## src/rtl/can_tdc_pkg.sv

```systemverilog
// Shared constants and types for the CAN transmit / TDC front-end blocks.
package can_tdc_pkg;

  // Bus levels on the CAN logic line.
  localparam logic RECESSIVE = 1'b1;
  localparam logic DOMINANT  = 1'b0;

  // Five equal bits force a complement stuff bit.
  localparam int STUFF_RUN = 5;
  // End-of-frame plus inter-frame space, in bit times.
  localparam int EOF_BITS  = 10;

  typedef enum logic [1:0] {
    IDLE  = 2'd0,
    DATA  = 2'd1,
    STUFF = 2'd2,
    EOF   = 2'd3
  } tx_state_e;

  // Level of the stuff bit that follows a run of 'last'.
  function automatic logic stuff_level(input logic last);
    return (last == RECESSIVE) ? DOMINANT : RECESSIVE;
  endfunction

endpackage

```

## src/rtl/can_bit_timer.sv

```systemverilog
// Bit-time tick counter: counts 0..BIT_TICKS-1 and flags the last tick of
// each bit. Also used by the receive-side sampler.
module can_bit_timer #(
  parameter int BIT_TICKS = 50
) (
  input  logic CLK,
  input  logic RST,
  input  logic clear,
  output logic bit_end
);

  localparam int CW = (BIT_TICKS > 1) ? $clog2(BIT_TICKS) : 1;
  localparam logic [CW-1:0] LAST = CW'(BIT_TICKS - 1);

  logic [CW-1:0] cnt;

  if (BIT_TICKS < 2 || BIT_TICKS > 65535) begin : g_bad_ticks
    $error("can_bit_timer: BIT_TICKS out of range 2..65535");
  end

  // Free-running modulo-BIT_TICKS count, held at zero while cleared.
  always_ff @(posedge CLK or negedge RST) begin
    if (!RST)                     cnt <= '0;
    else if (clear || cnt == LAST) cnt <= '0;
    else                          cnt <= cnt + CW'(1);
  end

  assign bit_end = (cnt == LAST);

endmodule

```

## src/rtl/can_frame_tx.sv

```systemverilog
// CAN bit-stream transmitter: shifts out a raw frame MSB first, inserts
// stuff bits after five equal levels, then holds recessive for EOF + IFS.
module can_frame_tx
  import can_tdc_pkg::*;
#(
  parameter int BIT_TICKS = 50,
  parameter int FRAME_W   = 64,
  parameter int LEN_W     = 7
) (
  input  logic               CLK,
  input  logic               RST,
  input  logic               LOAD,
  input  logic [FRAME_W-1:0] FRAME,
  input  logic [LEN_W-1:0]   LEN,
  output logic               READY,
  output logic               BUSY,
  output logic               CAN_TX,
  output logic               EDGE,
  output logic               STUFF_BIT,
  output logic               DONE
);

  localparam int EC_W = $clog2(EOF_BITS);
  localparam logic [LEN_W-1:0] LEN_MAX  = LEN_W'(FRAME_W);
  localparam logic [2:0]       RUN_MAX  = 3'(STUFF_RUN);
  localparam logic [EC_W-1:0]  EOF_LAST = EC_W'(EOF_BITS - 1);

  if ((2 ** LEN_W) <= FRAME_W) begin : g_bad_len_w
    $error("can_frame_tx: LEN_W too narrow for FRAME_W");
  end

  tx_state_e          state, state_n;
  logic               first, first_n;   // accepted, first bit not yet driven
  logic [FRAME_W-1:0] sh, sh_n;         // payload, next bit at the MSB
  logic [LEN_W-1:0]   len_q, len_n;
  logic [LEN_W-1:0]   idx, idx_n;       // payload bits already driven
  logic [2:0]         run, run_n;       // equal-level run, 1..5
  logic [EC_W-1:0]    eof_cnt, eof_n;
  logic               tx_n;
  logic               bit_end;
  logic               clear;

  // Hold the bit timer at zero until the first bit goes out, so every bit
  // (including the first) lasts exactly BIT_TICKS cycles.
  assign clear = (state == IDLE) || first;

  can_bit_timer #(.BIT_TICKS(BIT_TICKS)) u_timer (
    .CLK     (CLK),
    .RST     (RST),
    .clear   (clear),
    .bit_end (bit_end)
  );

  // Next-state and next-bit selection; a new bit is chosen on the first
  // step after acceptance and at every bit boundary thereafter.
  always_comb begin
    state_n = state;
    first_n = first;
    sh_n    = sh;
    len_n   = len_q;
    idx_n   = idx;
    run_n   = run;
    eof_n   = eof_cnt;
    tx_n    = CAN_TX;
    case (state)
      IDLE: begin
        tx_n = RECESSIVE;
        if (LOAD && (LEN != '0)) begin
          state_n = DATA;
          first_n = 1'b1;
          sh_n    = FRAME;
          len_n   = (LEN > LEN_MAX) ? LEN_MAX : LEN;
          idx_n   = '0;
        end
      end
      DATA, STUFF: begin
        if (first) begin
          first_n = 1'b0;
          tx_n    = sh[FRAME_W-1];
          sh_n    = sh << 1;
          idx_n   = LEN_W'(1);
          run_n   = 3'd1;
        end else if (bit_end) begin
          if (run == RUN_MAX) begin
            // Stuff check runs before the end-of-payload check so a run
            // finishing on the last payload bit still gets its stuff bit.
            state_n = STUFF;
            tx_n    = stuff_level(CAN_TX);
            run_n   = 3'd1;
          end else if (idx < len_q) begin
            state_n = DATA;
            tx_n    = sh[FRAME_W-1];
            sh_n    = sh << 1;
            idx_n   = idx + LEN_W'(1);
            run_n   = (sh[FRAME_W-1] == CAN_TX) ? run + 3'd1 : 3'd1;
          end else begin
            state_n = EOF;
            tx_n    = RECESSIVE;
            eof_n   = '0;
          end
        end
      end
      EOF: begin
        tx_n = RECESSIVE;
        if (bit_end) begin
          if (eof_cnt == EOF_LAST) state_n = IDLE;
          else                     eof_n   = eof_cnt + EC_W'(1);
        end
      end
      default: state_n = IDLE;
    endcase
  end

  // FSM, shift register and counters.
  always_ff @(posedge CLK or negedge RST) begin
    if (!RST) begin
      state   <= IDLE;
      first   <= 1'b0;
      sh      <= '0;
      len_q   <= '0;
      idx     <= '0;
      run     <= 3'd1;
      eof_cnt <= '0;
    end else begin
      state   <= state_n;
      first   <= first_n;
      sh      <= sh_n;
      len_q   <= len_n;
      idx     <= idx_n;
      run     <= run_n;
      eof_cnt <= eof_n;
    end
  end

  // Bus line and its transition marker, registered together.
  always_ff @(posedge CLK or negedge RST) begin
    if (!RST) begin
      CAN_TX <= RECESSIVE;
      EDGE   <= 1'b0;
    end else begin
      CAN_TX <= tx_n;
      EDGE   <= (tx_n != CAN_TX);
    end
  end

  assign READY     = (state == IDLE);
  assign BUSY      = ~READY;
  assign STUFF_BIT = (state == STUFF);
  assign DONE      = (state == EOF) && bit_end && (eof_cnt == EOF_LAST);

endmodule

```

## config.mk

```make
export PLATFORM = ihp-sg13g2
export DESIGN_NAME = can_frame_tx
export DESIGN_NICKNAME = d
export VERILOG_FILES = /design/src/rtl/can_tdc_pkg.sv /design/src/rtl/can_bit_timer.sv /design/src/rtl/can_frame_tx.sv
export SDC_FILE = /design/constraint.sdc
export NUM_CORES = 1
export LEC_CHECK = 0
export BUFFER_PORTS_ARGS = -buffer_cell sg13g2_buf_2
export CORE_MARGIN = 25
export CORE_UTILIZATION = 30
export DETAILED_ROUTE_END_ITERATION = 6
export PLACE_DENSITY = 0.48
export SETUP_SLACK_MARGIN = 0.5
export SLEW_MARGIN = 20
export SYNTH_ARGS = -nofsm -noshare
export SYNTH_HDL_FRONTEND = slang
export SYNTH_SLANG_ARGS = --single-unit
```

## constraint.sdc

```tcl
create_clock -name CLK -period 1.97 [get_ports CLK]
set_clock_uncertainty 0.1 [all_clocks]
set_input_delay 0.197 -clock CLK [delete_from_list [all_inputs] [get_ports CLK]]
set_output_delay 0.197 -clock CLK [all_outputs]
set_load 0.005 [all_outputs]
```

==> results of run 1 <==
==> synthesized netlist by cell type (all sizes together) <==
cell      n
a21o      6
a21oi    15
a221oi    2
a22oi     3
and2      6
and3      4
and4      1
buf      35
dfrbpq   96
inv      10
mux2    132
nand2    23
nand2b   18
nand3    13
nand3b    2
nand4    11
nor2     24
nor2b     7
nor3      6
nor4      5
o21ai    24
or2       1
or3       6
or4       3
xnor2     5
xor2      5
==> worst max-delay path: stages, from the launching register on <==
cell and delay (ns):
dfrbpq_1 0.19, nor2b_2 0.11, and4_1 0.25, nand4_1 0.16, a21oi_1 0.11, or2_2 0.16, buf_8 0.12, buf_8 0.10
mux2_1 0.16
==> final cells by class <==
cell class | instances | area share (%)
Multi-Input combinational cell | 322 | 36.78
Timing Repair Buffer | 162 | 16.04
Inverter | 10 | 0.4653
Sequential cell | 96 | 40.31
Clock buffer | 17 | 6.406
==> metal layers <==
metal | up-vias | GRT usage (%) | wire, µm
Metal5 | - | 0 | 0
Metal4 | 0 | 0 | 146
Metal3 | 41 | 8.548 | 8986
Metal2 | 1738 | 11.17 | 9701
Metal1 | 2014 | - | -
==> per-stage QoR <==
stage               instance area [µm²]  util (%)  hold WS (ns)
floorplan                          9556         -        0.1621
global placement                  10140     32.82        0.1871
detailed placement                10140     32.82        0.1871
CTS                               11390     36.87       0.01476
global route                      11700     37.88       0.02863
finish                            11700     37.88       0.04517
==> registers in the layout, indices dropped and copies added, names as in the netlist <==
| register | count |
|---|---|
| eof_cnt | 4 |
| u_timer.cnt | 6 |
| len_q | 7 |
| EDGE | 1 |
| CAN_TX | 1 |
| idx | 7 |
| state | 2 |
| first | 1 |
| sh | 64 |
| run | 3 |
==> power by group through the flow <==
stage                     Clock (mW)  Combinational (mW)  Sequential [mW]
after floorplan                    0              0.0792             2.68
final                           1.79               0.180             2.67
after detailed placement           0               0.176             2.69
after global placement             0               0.175             2.69
after CTS                       1.83               0.184             2.67
after global routing            1.91               0.200             2.67
==> kinds of logic (layout without fill, tap and decap cells) <==
logic type      after synthesis  in the layout  synth area share, %
simple gates                130            130                12.63
xor+xnor                     10             10                1.519
buf+inv                      45            189                6.379
mux                         132            132                25.06
compound gates               50             50                5.201
flops                        96             96                49.21
==> timing repair <==
action	in CTS	in global routing
pin swaps	5	18
gates resized for setup	48	38
setup endpoints to repair	79	83
hold buffers	6	0
endpoints found under the hold margin	6	0
setup buffers	17	5
==> final timing paths <==
kind | to | slack [ns] | start
worst max-delay path | sh[43] | 0.41 | u_timer.cnt[5]
worst min-delay path | len_q[6] | 0.05 | LEN[6]
worst max register to register | sh[43] | 0.41 | u_timer.cnt[5]
worst min register to register | len_q[0] | 0.19 | len_q[0]
max in group asynchronous | len_q[1] | 1.11 | RST
min in group asynchronous | sh[14] | 0.20 | RST
==> metrics.md, run 1 <==
| Metric | Value |
|---|---|
| Outcome | finished, violations left |
| Failing checks | fanout limit |
| Initial Util | around 31% |
| Vias in the first global route | 4147 |
| #FFs+latches synth | 96 |
| Setup tns final | 0 ns |
| Largest net degree at the start of global routing | 17 |
| Pint | 3.972 mW |
| Worst-path fanout max | 8 |
| Clk sink count | 96 |
| Mapped Cells | between 400 and 500 |
| Fillers | 1926 |
| Pleak | ~1300 nW |
| Top-area cell type share of the netlist area | 49.21% |
| Total GRT Usage | 4.870% |
| Most frequent cells in the layout | mux2_1, buf_2, dfrbpq_1 |
| Distinct cells, synth | 34 |
| Highest Clock Rate | 0.6392 GHz |
| Layout area overhead | 22.40% |
| Worst-Margin Slew | 0.2415 ns |
| Crit Path Category | flip-flop to flip-flop |
| Final setup violation count | 0 |
| Tapcells | 0 |
| Setup WS pre-CTS | 0.2532 ns |
| Worst-path clk slew | 0.03 ns |
| CTS H-Tree Depth | 4 |
| Clock share of power | about 39% |
| GR Overflow Total | 0 |
| Fin. Hold Viols | 0 |
| Max-fanout violation count | 1 |
| Startpoint Class | flip-flop |
| Antenna viol nets, final | 0 |
| Antenna diodes | 0 |
| WP data required | 2.05 ns |
| Router iterations before antenna repair | 4 |
| Worst-Skew Late Latency | 0.30 ns |
| Sequential area share after synthesis | about 49% |
| Placed cells | about 560 |
| # port buffers | 79 |
| DR DRC count | 0 |
| DP HPWL | between 10000 and 15000 µm |
| Mapped Area | 9556 µm² |
| Num ports | 80 |
| Initial DRC count | approximately 150 |
| Core region area | just over 30000 µm² |
| Root buffer cell | buf_8 |
| Footprint of the multi-input gates | 4302 µm² |
| Initial antenna violation count | 0 |
| Net Sw Power | 0.6681 mW |
| Power, Total | approximately 4.6 mW |
| PD cells | 396.8 nW/µm² |
| Share of cells above drive strength 1 | approximately 26% |
| CP endpoint kind | flip-flop |
| RSZ-0062 raised after global routing | true |
| Row cnt | 46 |
| Net Sw Frac | 14.39% |
| Hold Path Class | input pin to flip-flop |
| Die area | 52200 µm² |
| Ys Warns | 1 |
| CTS Buffer Depth | 2 |
| Layout Nets | 683 |
| Peak VDD IR | 0.008433 V |
| Die W | 228.5 µm |
| CTS tree | built |
| Seq pwr share | 57.5% |
| Layout Cells excl Fill | 607 |
| Die Span Y | 228.5 µm |
| Reg area | 4716 µm² |
| FF-to-FF path depth | 8 |
| Final period util | 79.41% |
| Via count | about 3800 |
| Post-route setup slack | 0.4056 ns |
| Top cells by area, synth | dfrbpq_1, mux2_1, buf_16 |
| Drt total wl | about 19000 µm |
| Wire length per cell | just over 30 µm |
| Max-slew violations | 0 |
| Syn_area_per_cell | between 20 and 25 µm² |
| Placer Congestion | 0.5135 |
| Hold Crit Depth | 2 |
| TritonCTS buffer count | 17 |
| MaxCap Viol Count | 0 |
| Cell taking the most area after synthesis | dfrbpq_1 |
| Worst relative slew slack | between 90% and 100% |
| First-pass GRT wire length | 28510 µm |
| Critical path arrival | 1.65 ns |
| Gate power share | 3.9% |
| Min Tclk post-route | roughly 1.6 ns |
| Mapped Nets | between 500 and 600 |
| Vias/cell | between 6 and 7 |
| Commonest non-fill, non-tap cell in the layout | mux2_1 |
Note: power is estimated with default switching activity, not from simulation.
==> inputs of run 2 (changes only) <==
==> constraint.sdc (replaced) <==
create_clock -name CLK -period 1.52 [get_ports CLK]
set_clock_uncertainty 0.1 [all_clocks]
set_input_delay 0.152 -clock CLK [delete_from_list [all_inputs] [get_ports CLK]]
set_output_delay 0.152 -clock CLK [all_outputs]
set_load 0.005 [all_outputs]
==> metrics.md, run 2 (synthesized netlist as in run 1, its figures left out) <==
| Metric | Value |
|---|---|
| Metal4 Wirelength | 233 µm (was 146 µm) |
| Vias in the first global route | 4381 (was 4147) |
| First-pass GRT wire length | 29510 µm (was 28510 µm) |
| Fin. Hold Viols | 0 (unchanged) |
| Initial DRC count | 154 (was 152) |
| WP data required | 1.61 ns (was 2.05 ns) |
| Critical path arrival | 1.66 ns (was 1.65 ns) |
| Startpoint Class | flip-flop (unchanged) |
| Die W | 228.5 µm (unchanged) |
| Antenna diodes | 0 (unchanged) |
| Vias/cell | 6.011 (was 6.249) |
| Post-route Metal2 wirelength | 9639 µm (was 9701 µm) |
| Root buffer cell | buf_8 (unchanged) |
| Worst-Margin Slew | 0.3742 ns (was 0.2415 ns) |
| Final Cell Area | 12690 µm² (was 11700 µm²) |
| Commonest non-fill, non-tap cell in the layout | mux2_1 (unchanged) |
| Tapcells | 0 (unchanged) |
| Largest Register | sh (unchanged) |
| Placer Congestion | 0.5228 (was 0.5135) |
| Post-route setup slack | -0.05305 ns (was 0.4056 ns) |
| Worst relative slew slack | 85.08% (was 90.37%) |
| Drt total wl | 19310 µm (was 18830 µm) |
| Share of cells above drive strength 1 | 28.85% (was 25.70%) |
| CP endpoint kind | flip-flop (unchanged) |
| Die Span Y | 228.5 µm (unchanged) |
| Layout Nets | 723 (was 683) |
| TritonCTS buffer count | 17 (unchanged) |
| Clk sink count | 96 (unchanged) |
| Final period util | 103.5% (was 79.41%) |
| Antenna viol nets, final | 0 (unchanged) |
| Placed Area | 10570 µm² (was 10140 µm²) |
| Most frequent cells in the layout | mux2_1, buf_2, dfrbpq_1 (unchanged) |
| CTS H-Tree Depth | 4 (unchanged) |
| CTS Buffer Depth | 2 (unchanged) |
| Wire length per cell | 29.17 µm (was 31.03 µm) |
| Die area | 52200 µm² (unchanged) |
| Num ports | 80 (unchanged) |
| Peak VDD IR | 0.01003 V (was 0.008433 V) |
| Setup WS pre-CTS | -0.03133 ns (was 0.2532 ns) |
| Routed Metal3 length | 9439 µm (was 8986 µm) |
| Initial Util | 30.95% (unchanged) |
| Via count | 3979 (was 3793) |
| Pleak | 1245 nW (was 1283 nW) |
| Worst-path clk slew | 0.03 ns (about the same) |
| Placed cells | 592 (was 562) |
| Row cnt | 46 (unchanged) |
| Core region area | 30880 µm² (unchanged) |
| Layout Cells excl Fill | 662 (was 607) |
| GR Overflow Total | 0 (unchanged) |
| Failing checks | fanout limit, setup timing (was fanout limit) |
| Router iterations before antenna repair | 4 (unchanged) |
| Hold Path Class | input pin to flip-flop (unchanged) |
| Layout area overhead | 32.81% (was 22.40%) |
| Largest register FFs | 64 (unchanged) |
| Initial antenna violation count | 0 (unchanged) |
| Final Util | 41.10% (was 37.88%) |
| RSZ-0062 raised after global routing | true (unchanged) |
| CTS tree | built (unchanged) |
| Total GRT Usage | 5.032% (was 4.870%) |
| Power, Total | 6.184 mW (was 4.641 mW) |
| Max-fanout violation count | 1 (unchanged) |
| Final setup violation count | 56 (was 0) |
| MaxCap Viol Count | 0 (unchanged) |
| DR DRC count | 0 (unchanged) |
| Crit Path Category | flip-flop to flip-flop (unchanged) |
| DP HPWL | 14690 µm (was 14470 µm) |
| Min Tclk post-route | 1.573 ns (was 1.564 ns) |
| Biggest regs | sh x64, idx x7, len_q x7 (unchanged) |
| Largest net degree at the start of global routing | 17 (unchanged) |
| Highest Clock Rate | 0.6357 GHz (was 0.6392 GHz) |
| PD cells | 487.2 nW/µm² (was 396.8 nW/µm²) |
| Max-slew violations | 0 (unchanged) |
| Worst-path fanout max | 8 (unchanged) |
| Outcome | finished, violations left (unchanged) |
| # port buffers | 79 (unchanged) |
| Worst-Skew Late Latency | 0.30 ns (about the same) |
run 2: cell count changes in the layout (fill, tap and decap cells not counted), moves of 5 or more:
cell,before,now
nor2_2,5,10
nand2_2,0,6
buf_1,42,77
nor2_1,19,14
nand2_1,23,17
buf_16,21,31
buf_8,18,23
run 2: routing by layer:
metal | global-route usage, % | up-vias | part of all wire [%]
Metal5 | 0 | - | 0
Metal4 | 0 | 0 | 1.2
Metal3 | 8.972 | 57 | 49
Metal2 | 11.37 | 1816 | 50
Metal1 | - | 2106 | -
run 2: worst paths after layout:
check | slack [ns] | to | depth (start not counted) | startpoint
hold reg to reg | 0.19 | len_q[3] | 2 | len_q[3]
min in group asynchronous | 0.14 | idx[4] | 2 | RST
hold / removal | 0.03 | sh[39] | 3 | FRAME[39]
setup reg to reg | -0.05 | sh[37] | 9 | idx[6]
setup / recovery | -0.05 | sh[37] | 9 | idx[6]
max in group asynchronous | 0.87 | sh[53] | 3 | RST
run 2: repair_timing:
action	in CTS	in global routing
setup endpoints to repair	100	99
gates resized for setup	63	38
setup buffers	20	9
endpoints found under the hold margin	7	2
hold buffers	7	2
pin swaps	12	16
run 2: stage by stage:
step	hold WS, ns	setup TNS, ns
after global routing	0.0005133	-5.326
final	0.02825	-2.030
after CTS	0.002382	0
after floorplan	0.1490	0
after global placement	0.1859	-0.1125
after detailed placement	0.1892	-0.1172
run 2: area by class of cell:
| class | instances | area [µm²] |
|---|---|---|
| inverter | 10 | 67.13 |
| clock buffer | 32 | 858.2 |
| sequential | 96 | 4716 |
| multi-input combinational | 322 | 4396 |
| fill | 1857 | 18190 |
| timing repair buffer | 202 | 2654 |
run 2: worst max-delay path, cell delays in order (launching register included):
cell and delay (ns):
dfrbpq_2 0.19, nand2b_2 0.12, a21o_1 0.15, or4_1 0.20, o21ai_1 0.14, or2_1 0.13, buf_8 0.11, buf_16 0.09
buf_16 0.07, mux2_1 0.15
run 2: power by group:
group / switching (mW) / internal (mW)
clock: 0.794 / 1.69
combinational: 0.0933 / 0.150
sequential: 0.0297 / 3.43
total: 0.917 / 5.27
==> inputs of run 3 (changes only) <==
==> constraint.sdc (replaced) <==
create_clock -name CLK -period 1.5 [get_ports CLK]
set_clock_uncertainty 0.1 [all_clocks]
set_input_delay 0.15 -clock CLK [delete_from_list [all_inputs] [get_ports CLK]]
set_output_delay 0.15 -clock CLK [all_outputs]
set_load 0.005 [all_outputs]
==> metrics.md, run 3 (synthesized netlist as in run 1, its figures left out) <==
| Metric | Value |
|---|---|
| Setup tns final | 0 ns (was -2.030 ns) |
| Max-fanout violation count | 1 (unchanged) |
| Layout Nets | 735 (was 723) |
| First-pass GRT wire length | 29940 µm (was 29510 µm) |
| DP HPWL | 14960 µm (was 14690 µm) |
| Wire length per cell | 28.65 µm (was 29.17 µm) |
| Antenna viol nets, final | 0 (unchanged) |
| CTS tree | built (unchanged) |
| Tapcells | 0 (unchanged) |
| Power, Total | 6.255 mW (was 6.184 mW) |
| WP data required | 1.58 ns (was 1.61 ns) |
| Final Cell Area | 12440 µm² (was 12690 µm²) |
| CTS H-Tree Depth | 4 (unchanged) |
| Antenna diodes | 0 (unchanged) |
| Share of cells above drive strength 1 | 27.15% (was 28.85%) |
| Core region area | 30880 µm² (unchanged) |
| Footprint of the multi-input gates | 4394 µm² (was 4396 µm²) |
| Drt total wl | 19310 µm (about the same) |
| TritonCTS buffer count | 17 (unchanged) |
| Pleak | 1246 nW (was 1245 nW) |
| Worst relative slew slack | 90.63% (was 85.08%) |
| Clk sink count | 96 (unchanged) |
| Die W | 228.5 µm (unchanged) |
| MaxCap Viol Count | 0 (unchanged) |
| GR Overflow Total | 0 (unchanged) |
| CTS Buffer Depth | 2 (unchanged) |
| Worst-Skew Late Latency | 0.30 ns (about the same) |
| Peak VDD IR | 0.009240 V (was 0.01003 V) |
| Reg area | 4712 µm² (was 4716 µm²) |
| Commonest non-fill, non-tap cell in the layout | mux2_1 (unchanged) |
| Initial Util | 30.95% (unchanged) |
| Initial antenna violation count | 0 (unchanged) |
| Crit Path Category | flip-flop to flip-flop (unchanged) |
| Num ports | 80 (unchanged) |
| Die Span Y | 228.5 µm (unchanged) |
| Hold slack | 0.01618 ns (was 0.02825 ns) |
| Via count | 3975 (was 3979) |
| Fin. Hold Viols | 0 (unchanged) |
| # port buffers | 79 (unchanged) |
| Router iterations before antenna repair | 4 (unchanged) |
| Layout area overhead | 30.19% (was 32.81%) |
| Highest Clock Rate | 0.6724 GHz (was 0.6357 GHz) |
| Final period util | 99.15% (was 103.5%) |
| Startpoint Class | flip-flop (unchanged) |
| Largest register FFs | 64 (unchanged) |
| Worst-Margin Slew | 0.2350 ns (was 0.3742 ns) |
| Hold Path Class | input pin to asynchronous set/reset pin (was input pin to flip-flop) |
| Max-slew violations | 0 (unchanged) |
| Layout Cells excl Fill | 674 (was 662) |
| Largest Register | sh (unchanged) |
| Final Util | 40.29% (was 41.10%) |
| Vias/cell | 5.898 (was 6.011) |
| Placed Area | 10610 µm² (was 10570 µm²) |
| Worst-path clk slew | 0.03 ns (about the same) |
| RSZ-0062 raised after global routing | true (unchanged) |
| Setup WS pre-CTS | -0.07633 ns (was -0.03133 ns) |
| Root buffer cell | buf_8 (unchanged) |
| DR DRC count | 0 (unchanged) |
| Most frequent cells in the layout | mux2_1, buf_1, dfrbpq_1 (was mux2_1, buf_2, dfrbpq_1) |
| Placer Congestion | 0.5231 (was 0.5228) |
| Vias in the first global route | 4535 (was 4381) |
| PD cells | 502.7 nW/µm² (was 487.2 nW/µm²) |
| Biggest regs | sh x64, idx x7, len_q x7 (unchanged) |
| Row cnt | 46 (unchanged) |
| CP endpoint kind | flip-flop (unchanged) |
| Total GRT Usage | 5.068% (was 5.032%) |
| Post-route setup slack | 0.01276 ns (was -0.05305 ns) |
| Fillers | 1905 (was 1857) |
| Largest net degree at the start of global routing | 17 (unchanged) |
| Die area | 52200 µm² (unchanged) |
| Initial DRC count | 118 (was 154) |
| Outcome | finished, violations left (unchanged) |
| Critical path arrival | 1.57 ns (was 1.66 ns) |
| Placed cells | 603 (was 592) |
| Min Tclk post-route | 1.487 ns (was 1.573 ns) |
| Worst-path fanout max | 8 (unchanged) |
| Final setup violation count | 0 (was 56) |
| Failing checks | fanout limit (was fanout limit, setup timing) |
==> run 3: cell count changes in the layout (fill, tap and decap cells not counted), moves of 3 or more <==
cell	previous run	this run
a21oi_1	11	7
a21oi_2	4	8
buf_1	77	97
buf_16	31	19
buf_2	93	89
buf_4	1	4
buf_8	23	30
nand2_1	17	20
nand2_2	6	3
nor2_1	14	18
nor2_2	10	6
==> run 3: worst paths after layout <==
| kind | slack [ns] | startpoint | endpoint | cells past startpoint |
|---|---|---|---|---|
| setup / recovery | 0.01 | idx[6] | sh[41] | 10 |
| hold / removal | 0.02 | RST | sh[8] | 1 |
| setup reg to reg | 0.01 | idx[6] | sh[41] | 10 |
| hold reg to reg | 0.19 | len_q[0] | len_q[0] | 2 |
| max in group asynchronous | 0.80 | RST | sh[46] | 3 |
| min in group CLK | 0.03 | FRAME[39] | sh[39] | 3 |
==> run 3: where the power goes <==
| part | internal (mW) | switching [mW] |
|---|---|---|
| sequential | 3.48 | 0.0297 |
| clock | 1.71 | 0.792 |
| combinational | 0.153 | 0.0951 |
==> run 3: area by class of cell <==
type | count | share of cell area (%)
Clock buffer | 32 | 6.898
Timing Repair Buffer | 214 | 19.25
Multi-Input combinational cell | 322 | 35.32
Sequential cell | 96 | 37.87
Inverter | 10 | 0.6563
==> run 3: critical path, stage by stage (launching register included) <==
cell and delay (ns):
dfrbpq_1 0.17, buf_2 0.07, nor2b_2 0.08, buf_1 0.07, a21oi_1 0.10, nand4_1 0.14
a21oi_1 0.12, or2_2 0.15, buf_8 0.11, buf_8 0.09, mux2_1 0.16
==> run 3: what timing repair did <==
item / 4_1_cts / 5_1_grt
endpoints found under the setup margin: 100 / 101
gates resized for setup: 65 / 23
hold buffers: 7 / 0
setup buffers: 21 / 11
hold endpoints to repair: 7 / 0
pin swaps: 28 / 8
==> run 3: routing by layer <==
metal	up-vias	wire length (µm)	track usage [%]
Metal1	2128	-	-
Metal2	1823	9924	11.79
Metal3	24	9300	8.767
Metal4	0	84	0
Metal5	-	0	0
